===== config.mk =====
export PLATFORM = asap7
export DESIGN_NAME = mem_access_unit
export DESIGN_NICKNAME = d
export VERILOG_FILES = /design/src/rtl/mem_access_unit.sv
export SDC_FILE = /design/constraint.sdc
export NUM_CORES = 1
export LEC_CHECK = 0
export BUFFER_PORTS_ARGS = -buffer_cell BUFx2_ASAP7_75t_R
export CAP_MARGIN = 20
export CORE_MARGIN = 1.5
export CORE_UTILIZATION = 31
export CORNER = TC
export DETAILED_ROUTE_END_ITERATION = 8
export SYNTH_ARGS = -nofsm -noshare
export SYNTH_HDL_FRONTEND = slang
export SYNTH_SLANG_ARGS = --single-unit

===== constraint.sdc =====
# times in ps, capacitances in fF
create_clock -name clk -period 320 [get_ports clk]
set_input_delay 64 -clock clk [delete_from_list [all_inputs] [get_ports clk]]
set_output_delay 64 -clock clk [all_outputs]
set_load 2 [all_outputs]

===== src/rtl/mem_access_unit.sv =====
// Load/store sequencer: one op at a time over a split address/data bus handshake.
// Optional misalignment trap enabled by defining MEM_ACCESS_ALIGN_CHECK_EN.
module mem_access_unit (
  input  logic        clk,
  input  logic        reset,
  input  logic        in_valid,
  output logic        in_ready,
  input  logic [2:0]  in_op,
  input  logic [31:0] in_addr,
  input  logic [31:0] in_wdata,
  output logic        req_valid,
  output logic        req_write,
  output logic [1:0]  req_size,
  output logic [31:0] req_addr,
  output logic [3:0]  req_strobe,
  output logic [31:0] req_data,
  input  logic        req_addr_ok,
  input  logic        resp_data_ok,
  input  logic [31:0] resp_data,
  output logic        out_valid,
  input  logic        out_ready,
  output logic [31:0] out_rdata,
  output logic        out_exc_adel,
  output logic        out_exc_ades,
  output logic [31:0] out_badvaddr
);
  typedef enum logic [1:0] {IDLE, REQ, WAIT, DONE} state_t;

  state_t      state_q, state_d;
  logic [2:0]  op_q, op_d;
  logic        in_ready_q, in_ready_d;
  logic        req_valid_q, req_valid_d;
  logic        req_write_q, req_write_d;
  logic [1:0]  req_size_q, req_size_d;
  logic [31:0] req_addr_q, req_addr_d;
  logic [3:0]  req_strobe_q, req_strobe_d;
  logic [31:0] req_data_q, req_data_d;
  logic        out_valid_q, out_valid_d;
  logic [31:0] out_rdata_q, out_rdata_d;
  logic        adel_q, adel_d;
  logic        ades_q, ades_d;
  logic [31:0] badvaddr_q, badvaddr_d;

  logic        in_store, trap;
  logic [1:0]  in_size;
  logic [31:0] lane_addr, st_data, byte_sh, half_sh, load_val;
  logic [3:0]  st_strobe;

  // Decode of the incoming op and the lane layout of a store.
  always_comb begin
    in_store = (in_op >= 3'd5);
    case (in_op)
      3'd0, 3'd3, 3'd5: in_size = 2'd0;
      3'd1, 3'd4, 3'd6: in_size = 2'd1;
      default:          in_size = 2'd2;
    endcase
`ifdef MEM_ACCESS_ALIGN_CHECK_EN
    trap      = ((in_size == 2'd1) && in_addr[0]) || ((in_size == 2'd2) && (in_addr[1:0] != 2'b00));
    lane_addr = in_addr;
`else
    trap      = 1'b0;
    lane_addr = (in_size == 2'd2) ? {in_addr[31:2], 2'b00} :
                (in_size == 2'd1) ? {in_addr[31:1], 1'b0}  : in_addr;
`endif
    case (in_size)
      2'd0: begin
        st_data   = {4{in_wdata[7:0]}};
        st_strobe = 4'b0001 << lane_addr[1:0];
      end
      2'd1: begin
        st_data   = {2{in_wdata[15:0]}};
        st_strobe = lane_addr[1] ? 4'b1100 : 4'b0011;
      end
      default: begin
        st_data   = in_wdata;
        st_strobe = 4'b1111;
      end
    endcase
  end

  // Load alignment/extension from the captured op and bus address.
  always_comb begin
    byte_sh = resp_data >> {req_addr_q[1:0], 3'b000};
    half_sh = resp_data >> {req_addr_q[1], 4'b0000};
    case (op_q)
      3'd0:    load_val = {{24{byte_sh[7]}}, byte_sh[7:0]};
      3'd1:    load_val = {{16{half_sh[15]}}, half_sh[15:0]};
      3'd2:    load_val = resp_data;
      3'd3:    load_val = {24'b0, byte_sh[7:0]};
      3'd4:    load_val = {16'b0, half_sh[15:0]};
      default: load_val = 32'b0;
    endcase
  end

  always_comb begin
    state_d      = state_q;
    op_d         = op_q;
    in_ready_d   = in_ready_q;
    req_valid_d  = req_valid_q;
    req_write_d  = req_write_q;
    req_size_d   = req_size_q;
    req_addr_d   = req_addr_q;
    req_strobe_d = req_strobe_q;
    req_data_d   = req_data_q;
    out_valid_d  = out_valid_q;
    out_rdata_d  = out_rdata_q;
    adel_d       = adel_q;
    ades_d       = ades_q;
    badvaddr_d   = badvaddr_q;
    case (state_q)
      IDLE: if (in_valid) begin
        op_d       = in_op;
        in_ready_d = 1'b0;
        if (trap) begin
          state_d     = DONE;
          out_valid_d = 1'b1;
          out_rdata_d = 32'b0;
          adel_d      = !in_store;
          ades_d      = in_store;
          badvaddr_d  = in_addr;
        end else begin
          state_d      = REQ;
          req_valid_d  = 1'b1;
          req_write_d  = in_store;
          req_size_d   = in_size;
          req_addr_d   = lane_addr;
          req_strobe_d = in_store ? st_strobe : 4'b0000;
          req_data_d   = in_store ? st_data : 32'b0;
        end
      end
      // A data completion without address acceptance is a bus error and is dropped.
      REQ: if (req_addr_ok) begin
        req_valid_d = 1'b0;
        if (resp_data_ok) begin
          state_d     = DONE;
          out_valid_d = 1'b1;
          out_rdata_d = load_val;
        end else begin
          state_d = WAIT;
        end
      end
      WAIT: if (resp_data_ok) begin
        state_d     = DONE;
        out_valid_d = 1'b1;
        out_rdata_d = load_val;
      end
      DONE: if (out_ready) begin
        state_d     = IDLE;
        in_ready_d  = 1'b1;
        out_valid_d = 1'b0;
        out_rdata_d = 32'b0;
        adel_d      = 1'b0;
        ades_d      = 1'b0;
        badvaddr_d  = 32'b0;
      end
      default: state_d = IDLE;
    endcase
  end

  always_ff @(posedge clk) begin
    if (reset) begin
      state_q      <= IDLE;
      op_q         <= 3'd0;
      in_ready_q   <= 1'b1;
      req_valid_q  <= 1'b0;
      req_write_q  <= 1'b0;
      req_size_q   <= 2'd0;
      req_addr_q   <= 32'b0;
      req_strobe_q <= 4'b0;
      req_data_q   <= 32'b0;
      out_valid_q  <= 1'b0;
      out_rdata_q  <= 32'b0;
      adel_q       <= 1'b0;
      ades_q       <= 1'b0;
      badvaddr_q   <= 32'b0;
    end else begin
      state_q      <= state_d;
      op_q         <= op_d;
      in_ready_q   <= in_ready_d;
      req_valid_q  <= req_valid_d;
      req_write_q  <= req_write_d;
      req_size_q   <= req_size_d;
      req_addr_q   <= req_addr_d;
      req_strobe_q <= req_strobe_d;
      req_data_q   <= req_data_d;
      out_valid_q  <= out_valid_d;
      out_rdata_q  <= out_rdata_d;
      adel_q       <= adel_d;
      ades_q       <= ades_d;
      badvaddr_q   <= badvaddr_d;
    end
  end

  assign in_ready     = in_ready_q;
  assign req_valid    = req_valid_q;
  assign req_write    = req_write_q;
  assign req_size     = req_size_q;
  assign req_addr     = req_addr_q;
  assign req_strobe   = req_strobe_q;
  assign req_data     = req_data_q;
  assign out_valid    = out_valid_q;
  assign out_rdata    = out_rdata_q;
  assign out_exc_adel = adel_q;
  assign out_exc_ades = ades_q;
  assign out_badvaddr = badvaddr_q;
endmodule


==> metrics.txt, run 1 <==
status=finished, final reports clean; hold_buf cts=0; CP endpoint kind=flop; Cells after Synth=697; DR vias=6812; die height=19.5 µm; WP data required=376 ps; M2 WL=921 µm; Reg2Reg Launch Point=state_q[1]; DP Area=100 µm²; fin crit period=306 ps; clock skew=6.20 ps; Synth Cell Area=84.7 µm²; row cnt=60; drt total wl=2.38 mm; Max Freq=3270 MHz; WHS=14.2 ps; startpoint types=flop; M4 wire length=340 µm; IO Pins=245; dpl ws=10.3 ps; die span in x=19.5 µm; fin crit share=0.956; yosys warns=1; Nets=991; Post-CTS Setup Inserts=0; post-DP HPWL=1.80 mm; DR WL/cell=2.36 µm; global-route wire length before repair=3.50 mm; ratio of cells with drive above 1 in the final layout=0.487; GRT overflow=0; number of global-route vias before repair=6130; DRT Pass-1 Iters=4; hold_sp=req_addr_ok; max cap viols=0; final setup fails=0; clk slew on worst S/H paths=34 ps; Placer Congestion=0.552; die area=381 µm²; Power Density=10400 nW/µm²; relative slew slack=0.520; CTS Buf Count=9; root buf cell=BUFx4; core box area=267 µm²; M3 wire length=966 µm; Final Hold Vio Count=0; Max FO, Critical Path=10; post-route cell area=103 µm²; setup TNS=0 ps; Max IR drop VDD=0.00374 V; Antenna diodes=0; min-delay worst type=primary input to flop; LEAKAGE=90.3 nW; Worst Path Arrival=362 ps; CTS max path bufs=2; port bufs=210; largest net degree at the start of global routing=53; Sink Count=111; DRC=0; Yosys cell types=29; kind of critical path=flop to flop; crit path from=state_q[1]; sequential area share after synthesis=0.382; DR vias/cell=6.74; H-Tree Depth=3; max-slew violation count=0; RSZ-0062 raised after global routing=false; synthesized flop and latch total=111; commonest non-fill, non-tap cells in the layout=BUFx2 (210), INVx1 (116), DFFHQNx1 (109); DR iter-0 viols=111; area grow syn2layout=21.8%; Total GRT Usage=0.0722; most common cell after layout, fill and taps aside=BUFx2; TritonCTS clock tree=done; Worst-Margin Slew=153 ps; Clk Latency, worst-skew pair=70 ps; post-synthesis area per instance=0.122 µm²; Final WS setup=14.1 ps; Antenna Violating Nets Remaining=0; Starting Density=0.318
==> cell families after synthesis <==
family                    count (synthesis)  synth area share
xor gates and xnor gates                  5           0.00946
AOI/OAI and AO/OA                       229             0.316
and+or+nand+nor                         153             0.160
DFF                                     111             0.382
other                                     1          0.000516
buffers and inverters                   198             0.132
==> cell usage after synthesis <==
library cell | instances | area [µm²]
OA211x2 | 39 | 4.55
AND2x2 | 53 | 4.64
AO221x2 | 7 | 1.12
XNOR2x2 | 3 | 0.481
AO33x2 | 1 | 0.146
OAI21x1 | 3 | 0.350
OR2x2 | 34 | 2.97
AO22x1 | 23 | 3.02
OAI22x1 | 4 | 0.583
TIELOx1 | 1 | 0.0437
NAND3x1 | 1 | 0.160
NOR2x1 | 13 | 1.14
NAND2x1 | 24 | 2.10
DFFHQNx1 | 111 | 32.4
AND4x1 | 2 | 0.204
AND3x1 | 22 | 1.92
AO221x1 | 10 | 1.46
AOI21x1 | 6 | 0.700
INVx2 | 1 | 0.0583
NAND2x2 | 1 | 0.146
AO32x1 | 24 | 2.80
AO21x1 | 45 | 3.94
BUFx2 | 78 | 5.69
INVx1 | 117 | 5.12
OR3x1 | 3 | 0.262
BUFx6f | 2 | 0.292
AOI211x1 | 18 | 3.15
OA21x2 | 49 | 5.00
XOR2x2 | 2 | 0.321
==> layout make-up <==
| class | instances | area [µm²] |
|---|---|---|
| multi-input combinational | 387 | 41.2 |
| fill | 1397 | 164 |
| clock inverter | 5 | 1.24 |
| inverter | 118 | 5.19 |
| clock buffer | 11 | 1.47 |
| tie | 34 | 1.49 |
| timing repair buffer | 225 | 16.8 |
| tap | 120 | 3.50 |
| sequential | 111 | 32.4 |
==> path summary, 6_finish.rpt <==
kind	cells after the start	slack [ps]	end
worst max-delay path	5	14	out_rdata[11]
worst min-delay path	3	14	state_q[1]
worst max register to register	5	14	out_rdata[11]
worst min register to register	2	64	req_data[31]
==> power by group <==
part	switching (mW)	internal (mW)	leakage, nW
Combinational	0.166	0.167	62.8
Clock	0.160	0.101	2.77
Sequential	0.0175	0.457	24.8
==> per-layer routing <==
metal  track usage  vias up  part of all wire
M1               -     2667                 -
M2           0.162     3517              0.39
M3           0.123      494              0.41
M4          0.0447      134              0.14
M5          0.0295        0             0.064
M6               0        0                 0
M7               0        -                 0
==> critical path, cell delays in order, from the launching register on <==
cell and delay, ps:
DFFHQNx2 88, INVx1 30, AO21x1 37, AND3x1 58, AND2x2 44, AO32x1 31
==> state kept, by name, summed over array words and instances (netlist names), 2 cells and up <==
signal / count
state_q: 2
req_strobe: 4
op_q: 3
req_addr: 32
out_rdata: 32
req_data: 32
req_size: 2
==> per-stage QoR <==
stage | total power, mW | std cells | util
after global routing | 1.11 | 1011 | 0.387
after global placement | 0.828 | 995 | 0.376
final | 1.07 | 1011 | 0.387
after floorplan | 0.752 | 730 | -
after detailed placement | 0.828 | 995 | 0.376
after CTS | 1.08 | 1011 | 0.387
==> what timing repair did <==
item	4_1_cts	5_1_grt
resized for setup	0	3
setup endpoints to repair	0	10
endpoints found under the hold margin	0	0
Note: power is estimated with default switching activity, not from simulation.
==> run 2: changes to the inputs <==
- ABC_AREA: default -> 1
==> run 2 against run 1 <==
Effect of this change:
- combinational power grew 26%
- clock power grew 2%
- worst setup slack gained 7.5 ps
- non-clock buffer count grew 27
- area after synthesis grew 13%
- register-to-register slack gained 8 ps
- critical endpoint is now out_rdata[5]
==> metrics.txt, run 2 <==
commonest non-fill, non-tap cells in the layout=BUFx2 (231), INVx1 (132), OAI21x1 (116); die height=20.6 µm (+5.4%); min-delay worst type=primary input to flop; number of global-route vias before repair=6890 (+12%); status=finished, final reports clean; CTS Buf Count=9 (unchanged); post-DP HPWL=1.99 mm (+10%); most common cell after layout, fill and taps aside=BUFx2; cell taking the most area after synthesis=DFFHQNx1; R2R Setup Slk=22 ps (+8 ps); relative slew slack=0.559 (+0.0382); post-route cell area=116 µm² (+13%); DR WL/cell=2.21 µm (-6.0%); post-synthesis area per instance=0.118 µm² (-3.2%); TritonCTS clock tree=done; Post-CTS Setup Inserts=0 (unchanged); Async SR Flop Fraction=0 (unchanged); synthesized flop and latch total=111 (unchanged); CTS max path bufs=2 (unchanged); Antenna diodes=0 (unchanged); RR Endpoint=out_rdata[5]; Cells after Synth=814 (+17%); port bufs=210 (unchanged); Max Freq=3350 MHz (+2.5%); die span in x=20.6 µm (+5.4%); max cap viols=0 (unchanged); ratio of cells with drive above 1 in the final layout=0.400 (-0.0869); RSZ-0062 raised after global routing=false; DR iter-0 viols=94 (-15%); H-Tree Depth=3 (unchanged); Post-Place Cells=1122 (+13%); final setup fails=0 (unchanged); synth cell count leaders=INVx1 (133), OAI21x1 (116), DFFHQNx1 (111), AOI21x1 (87), OA21x2 (74); CP cell instances=INVx2 -> NOR2x1 -> NAND2x1 -> NAND3x1 -> NOR2x2 -> BUFx6f -> OAI21x1 -> AOI21x1; Antenna Violating Nets Remaining=0 (unchanged); Max IR drop VDD=0.00289 V (-23%); Starting Density=0.316 (-0.00167); Worst Path Arrival=354 ps (-8 ps); max-slew violation count=0 (unchanged); worst reg2reg path depth=8 (+3); WP data required=375 ps (about the same); Yosys cell types=31 (+6.9%); die area=423 µm² (+11%); yosys warns=1 (unchanged); dpl ws=45.5 ps (+35.2 ps); area grow syn2layout=21.5%; CP max stage delay=77 ps (-11 ps); Nets=1132 (+14%); fillcell total=1567 (+12%); Worst-Margin Slew=141 ps (-12.2 ps); Final Hold Vio Count=0 (unchanged); largest net degree at the start of global routing=47 (-11%); Total GRT Usage=0.0717 (-0.000515); IO Pins=245 (unchanged); Hold Path Stages=3 (unchanged); register area=32.4 µm² (about the same); Hold Path Sink=req_data[9]; Placer Congestion=0.542 (-1.8%); Top FF cell, synth=DFFHQNx1; global-route wire length before repair=3.88 mm (+11%); DP Area=112 µm² (+11%); Power Density=10000 nW/µm² (-3.5%); top-area cell type share of the netlist area=0.338 (-0.0441); fin crit period=298 ps (-7.53 ps); startpoint types=flop; Clk Latency, worst-skew pair=72 ps (+2 ps); Max FO, Critical Path=32 (+22); top-count cell post-synth=INVx1; Total Power=1.16 mW (+8.8%); DRT Pass-1 Iters=4 (unchanged); clock skew=6.03 ps (-0.175 ps); hold_sp=in_wdata[9]; Multi-input gate area=50.4 µm² (+22%); Sink Count=111 (unchanged); slowest CP cell=DFFHQNx1; LEAKAGE=103 nW (+14%); synth top area cells=DFFHQNx1 (34%), OAI21x1 (14%), AOI21x1 (11%), OA21x2 (7.9%), INVx1 (6.1%); Reg2Reg Launch Point=state_q[1]; root buf cell=BUFx4; DR vias/cell=6.33 (-6.1%); CP endpoint kind=flop; DR vias=7342 (+7.8%); setup TNS=0 ps (unchanged); sequential area share after synthesis=0.338 (-0.0441); DRC=0 (unchanged); drt total wl=2.57 mm (+7.9%); Synth Cell Area=95.8 µm² (+13%); Final WS setup=21.6 ps (+7.53 ps); core box area=303 µm² (+14%); fin crit share=0.933 (-0.0235); kind of critical path=flop to flop; Final Non-Filler Cells=1160 (+15%); GRT overflow=0 (unchanged); clk slew on worst S/H paths=44 ps (+10 ps); row cnt=64 (+6.7%)
## run 2: changes by cell type in the layout (fill, tap and decap cells not counted), moves of 24 or more
cell,before,now
AOI21x1,6,87
AO32x1,24,0
OA21x2,49,74
OA211x2,39,1
OAI21x1,3,116
NAND2x1,24,51
OR2x2,34,2
## run 2: area by class of cell
class | count | area share
clock buffers | 9 | 0.00789
well taps | 128 | 0.0321
inverters | 138 | 0.0534
clock inverters | 7 | 0.0179
tie cells | 34 | 0.0128
flip-flops and latches | 111 | 0.278
multi-input cells | 481 | 0.433
repair buffers | 252 | 0.165
## run 2: worst max-delay path by stage
stage | depth (start not counted) | from | end
2_1_floorplan | 7 | op_q[0] | out_rdata[10]
3_3_place_gp | 6 | state_q[0] | out_rdata[15]
3_5_place_dp | 6 | state_q[0] | out_rdata[15]
4_1_cts | 3 | req_addr[1] | req_addr[1]
5_1_grt | 3 | req_addr[1] | req_addr[1]
6_report | 8 | state_q[1] | out_rdata[5]
## run 2: routing by layer
| layer | part of all wire | vias up | track usage | routed length [µm] |
|---|---|---|---|---|
| M6 | 0 | 0 | 0 | 0 |
| M3 | 0.43 | 446 | 0.126 | 1100 |
| M1 | - | 2965 | - | - |
| M2 | 0.37 | 3790 | 0.154 | 963 |
| M5 | 0.069 | 2 | 0.0319 | 177 |
| M7 | 0 | - | 0 | 0 |
| M4 | 0.13 | 139 | 0.0419 | 333 |
## run 2: per-stage QoR
step / utilization / hold slack [ps]
floorplan: - / 51.8
CTS: 0.378 / 0.773
global route: 0.384 / 0.619
finish: 0.384 / 7.12
global placement: 0.369 / 53.7
detailed placement: 0.369 / 55.0
## run 2: critical path: cells and delay by family (launching register included)
family,cells,cell delay [ps]
buf+inv,2,50
flops,1,77
compound gates,2,46
simple gates,4,78
## run 2: kinds of logic (layout without fill, tap and decap cells)
| group | after synthesis | count (layout) | synth area share |
|---|---|---|---|
| AO/OA/AOI/OAI | 327 | 327 | 0.376 |
| XOR/XNOR | 2 | 2 | 0.00335 |
| buffers and inverters | 221 | 406 | 0.136 |
| flip-flops | 111 | 111 | 0.338 |
| other | 1 | 34 | 0.000457 |
| AND/OR/NAND/NOR | 152 | 152 | 0.146 |
## run 2: report_power, final
group | leakage, nW | internal [mW] | total, mW | switching, mW
sequential | 24.7 | 0.462 | 0.479 | 0.0171
clock | 2.77 | 0.0776 | 0.265 | 0.187
combinational | 75.8 | 0.162 | 0.420 | 0.258
## run 2: what timing repair did
action | in CTS | in global routing
hold buffers | 0 | 22
gates resized for setup | 0 | 0
hold endpoints to repair | 0 | 22
setup endpoints to repair | 0 | 0
==> run 3: changes to the inputs <==
- clock period: 320 -> 360 ps (I/O delays scaled with it)
==> run 3 against run 2 <==
Effect of this change:
- routed wire length is 0.35% lower
- combinational power shrank 13%
- sequential share of layout area grew 0.81 points
- critical path type is now flop to output pin
==> metrics.txt, run 3 (same netlist as run 2, synthesis figures left out) <==
relative slew slack=0.447 (-0.112); H-Tree Depth=3 (unchanged); Reg2Reg Launch Point=req_addr[0]; PostCTS Resize Cnt=0 (unchanged); most common cell after layout, fill and taps aside=BUFx2; hold_sp=in_addr[23]; status=finished, final reports clean; Total Power=993 µW (-15%); fin crit share=0.861; LEAKAGE=99.8 nW (-3.4%); fillcell total=1579 (+0.77%); DR WL/cell=2.26 µm (+2.2%); commonest non-fill, non-tap cells in the layout=BUFx2 (209), INVx1 (132), OAI21x1 (116); M3 wire length=1.10 mm (+0.18%); CTS max path bufs=2 (unchanged); core box area=303 µm² (unchanged); WP data required=288 ps (-87 ps); Final WS setup=50.2 ps (+28.6 ps); hold_buf cts=0 (unchanged); M2 WL=973 µm (+1.0%); DRT Pass-1 Iters=4 (unchanged); WHS=15.1 ps (+7.95 ps); startpoint types=flop; CP max stage delay=64 ps (-13 ps); ratio of cells with drive above 1 in the final layout=0.383 (-0.0173); crit path buf inv count=2 (unchanged); cell family with most CP delay=buffers and inverters; Total GRT Usage=0.0719 (+0.000214); Worst Path Arrival=238 ps (-116 ps); drt total wl=2.56 mm (-0.35%); Power Density=8780 nW/µm² (-12%); max-slew violation count=0 (unchanged); CTS Buf Count=9 (unchanged); area grow syn2layout=18.1%; Antenna diodes=0 (unchanged); M4 wire length=304 µm (-8.7%); dpl ws=48.7 ps (+3.13 ps); Clk Latency, worst-skew pair=70 ps (-2 ps); die height=20.6 µm (unchanged); GRT overflow=0 (unchanged); Antenna Violating Nets Remaining=0 (unchanged); global-route wire length before repair=3.88 mm (+0.15%); setup TNS=0 ps (unchanged); Starting Density=0.316 (unchanged); port bufs=210 (unchanged); IO Pins=245 (unchanged); slowest CP cell=INVx1; post-route cell area=113 µm² (-2.8%); DP Area=111 µm² (-0.68%); post-DP HPWL=1.97 mm (-1.1%); min-delay worst type=primary input to flop; number of global-route vias before repair=6891 (+0.015%); final setup fails=0 (unchanged); Post-Place Cells=1116 (-0.53%); row cnt=64 (unchanged); root buf cell=BUFx4; Nets=1104 (-2.5%); Post-CTS Setup Inserts=0 (unchanged); fin crit period=310 ps; die area=423 µm² (unchanged); largest net degree at the start of global routing=46 (-2.1%); DRC=0 (unchanged); Max FO, Critical Path=14 (-56%); DR vias/cell=6.47 (+2.3%); Max Freq=3230 MHz; DR vias=7321 (-0.29%); Max IR drop VDD=0.00197 V (-32%); RSZ-0062 raised after global routing=false; CP endpoint kind=output pin; Final Core Density=0.373 (-0.0108); Final Non-Filler Cells=1131 (-2.5%); clk slew on worst S/H paths=39 ps (-5 ps); die span in x=20.6 µm (unchanged); clock skew=5.76 ps (-0.262 ps); CP cell instances=INVx1 -> BUFx2; TritonCTS clock tree=done; kind of critical path=flop to output pin; Final Hold Vio Count=0 (unchanged); Sink Count=111 (unchanged); max cap viols=0 (unchanged); DR iter-0 viols=137 (+46%); max layer used=M5; crit path from=req_addr[1]; Placer Congestion=0.549 (+1.2%); Worst-Margin Slew=177 ps (+35.7 ps)
run 3: changes by cell type in the layout (fill, tap and decap cells not counted):
cell / delta
BUFx3: -3
CKINVDCx8: +1
INVx5: +2
CKINVDCx11: -1
BUFx2: -22
CKINVDCx10: -3
BUFx6f: -2
INVx13: -1
run 3: layout make-up:
cell class | count | area, µm² | area share
inverter | 138 | 6.21 | 0.0549
clock buffer | 10 | 1.12 | 0.00993
tap | 128 | 3.73 | 0.0330
clock inverter | 5 | 0.962 | 0.00851
sequential | 111 | 32.4 | 0.286
multi-input combinational | 481 | 50.4 | 0.445
timing repair buffer | 224 | 16.8 | 0.149
tie | 34 | 1.49 | 0.0132
run 3: worst reg2reg max path, stage by stage (launching register included):
cell and delay, ps:
DFFHQNx1 91, INVx6 36, NOR2x1 19, NOR2x1 19, OAI21x1 18, INVx1 58
OAI21x1 21, AOI21x1 15
run 3: final timing paths:
check / cells past startpoint / slack [ps] / end
hold reg to reg: 1 / 53 / out_valid
setup reg to reg: 7 / 67 / out_rdata[15]
hold / removal: 2 / 15 / req_addr[23]
setup / recovery: 2 / 50 / req_addr[1]
run 3: power breakdown:
part	leakage, nW	switching, mW	internal [mW]
registers	24.7	0.0145	0.411
logic	72.9	0.228	0.136
clock network	2.14	0.136	0.0679
total	99.8	0.378	0.615
run 3: per-layer routing:
layer | track usage | vias up
M1 | - | 2908
M2 | 0.156 | 3838
M3 | 0.128 | 433
M4 | 0.0378 | 142
M5 | 0.0342 | 0
M6 | 0 | 0
M7 | 0 | -
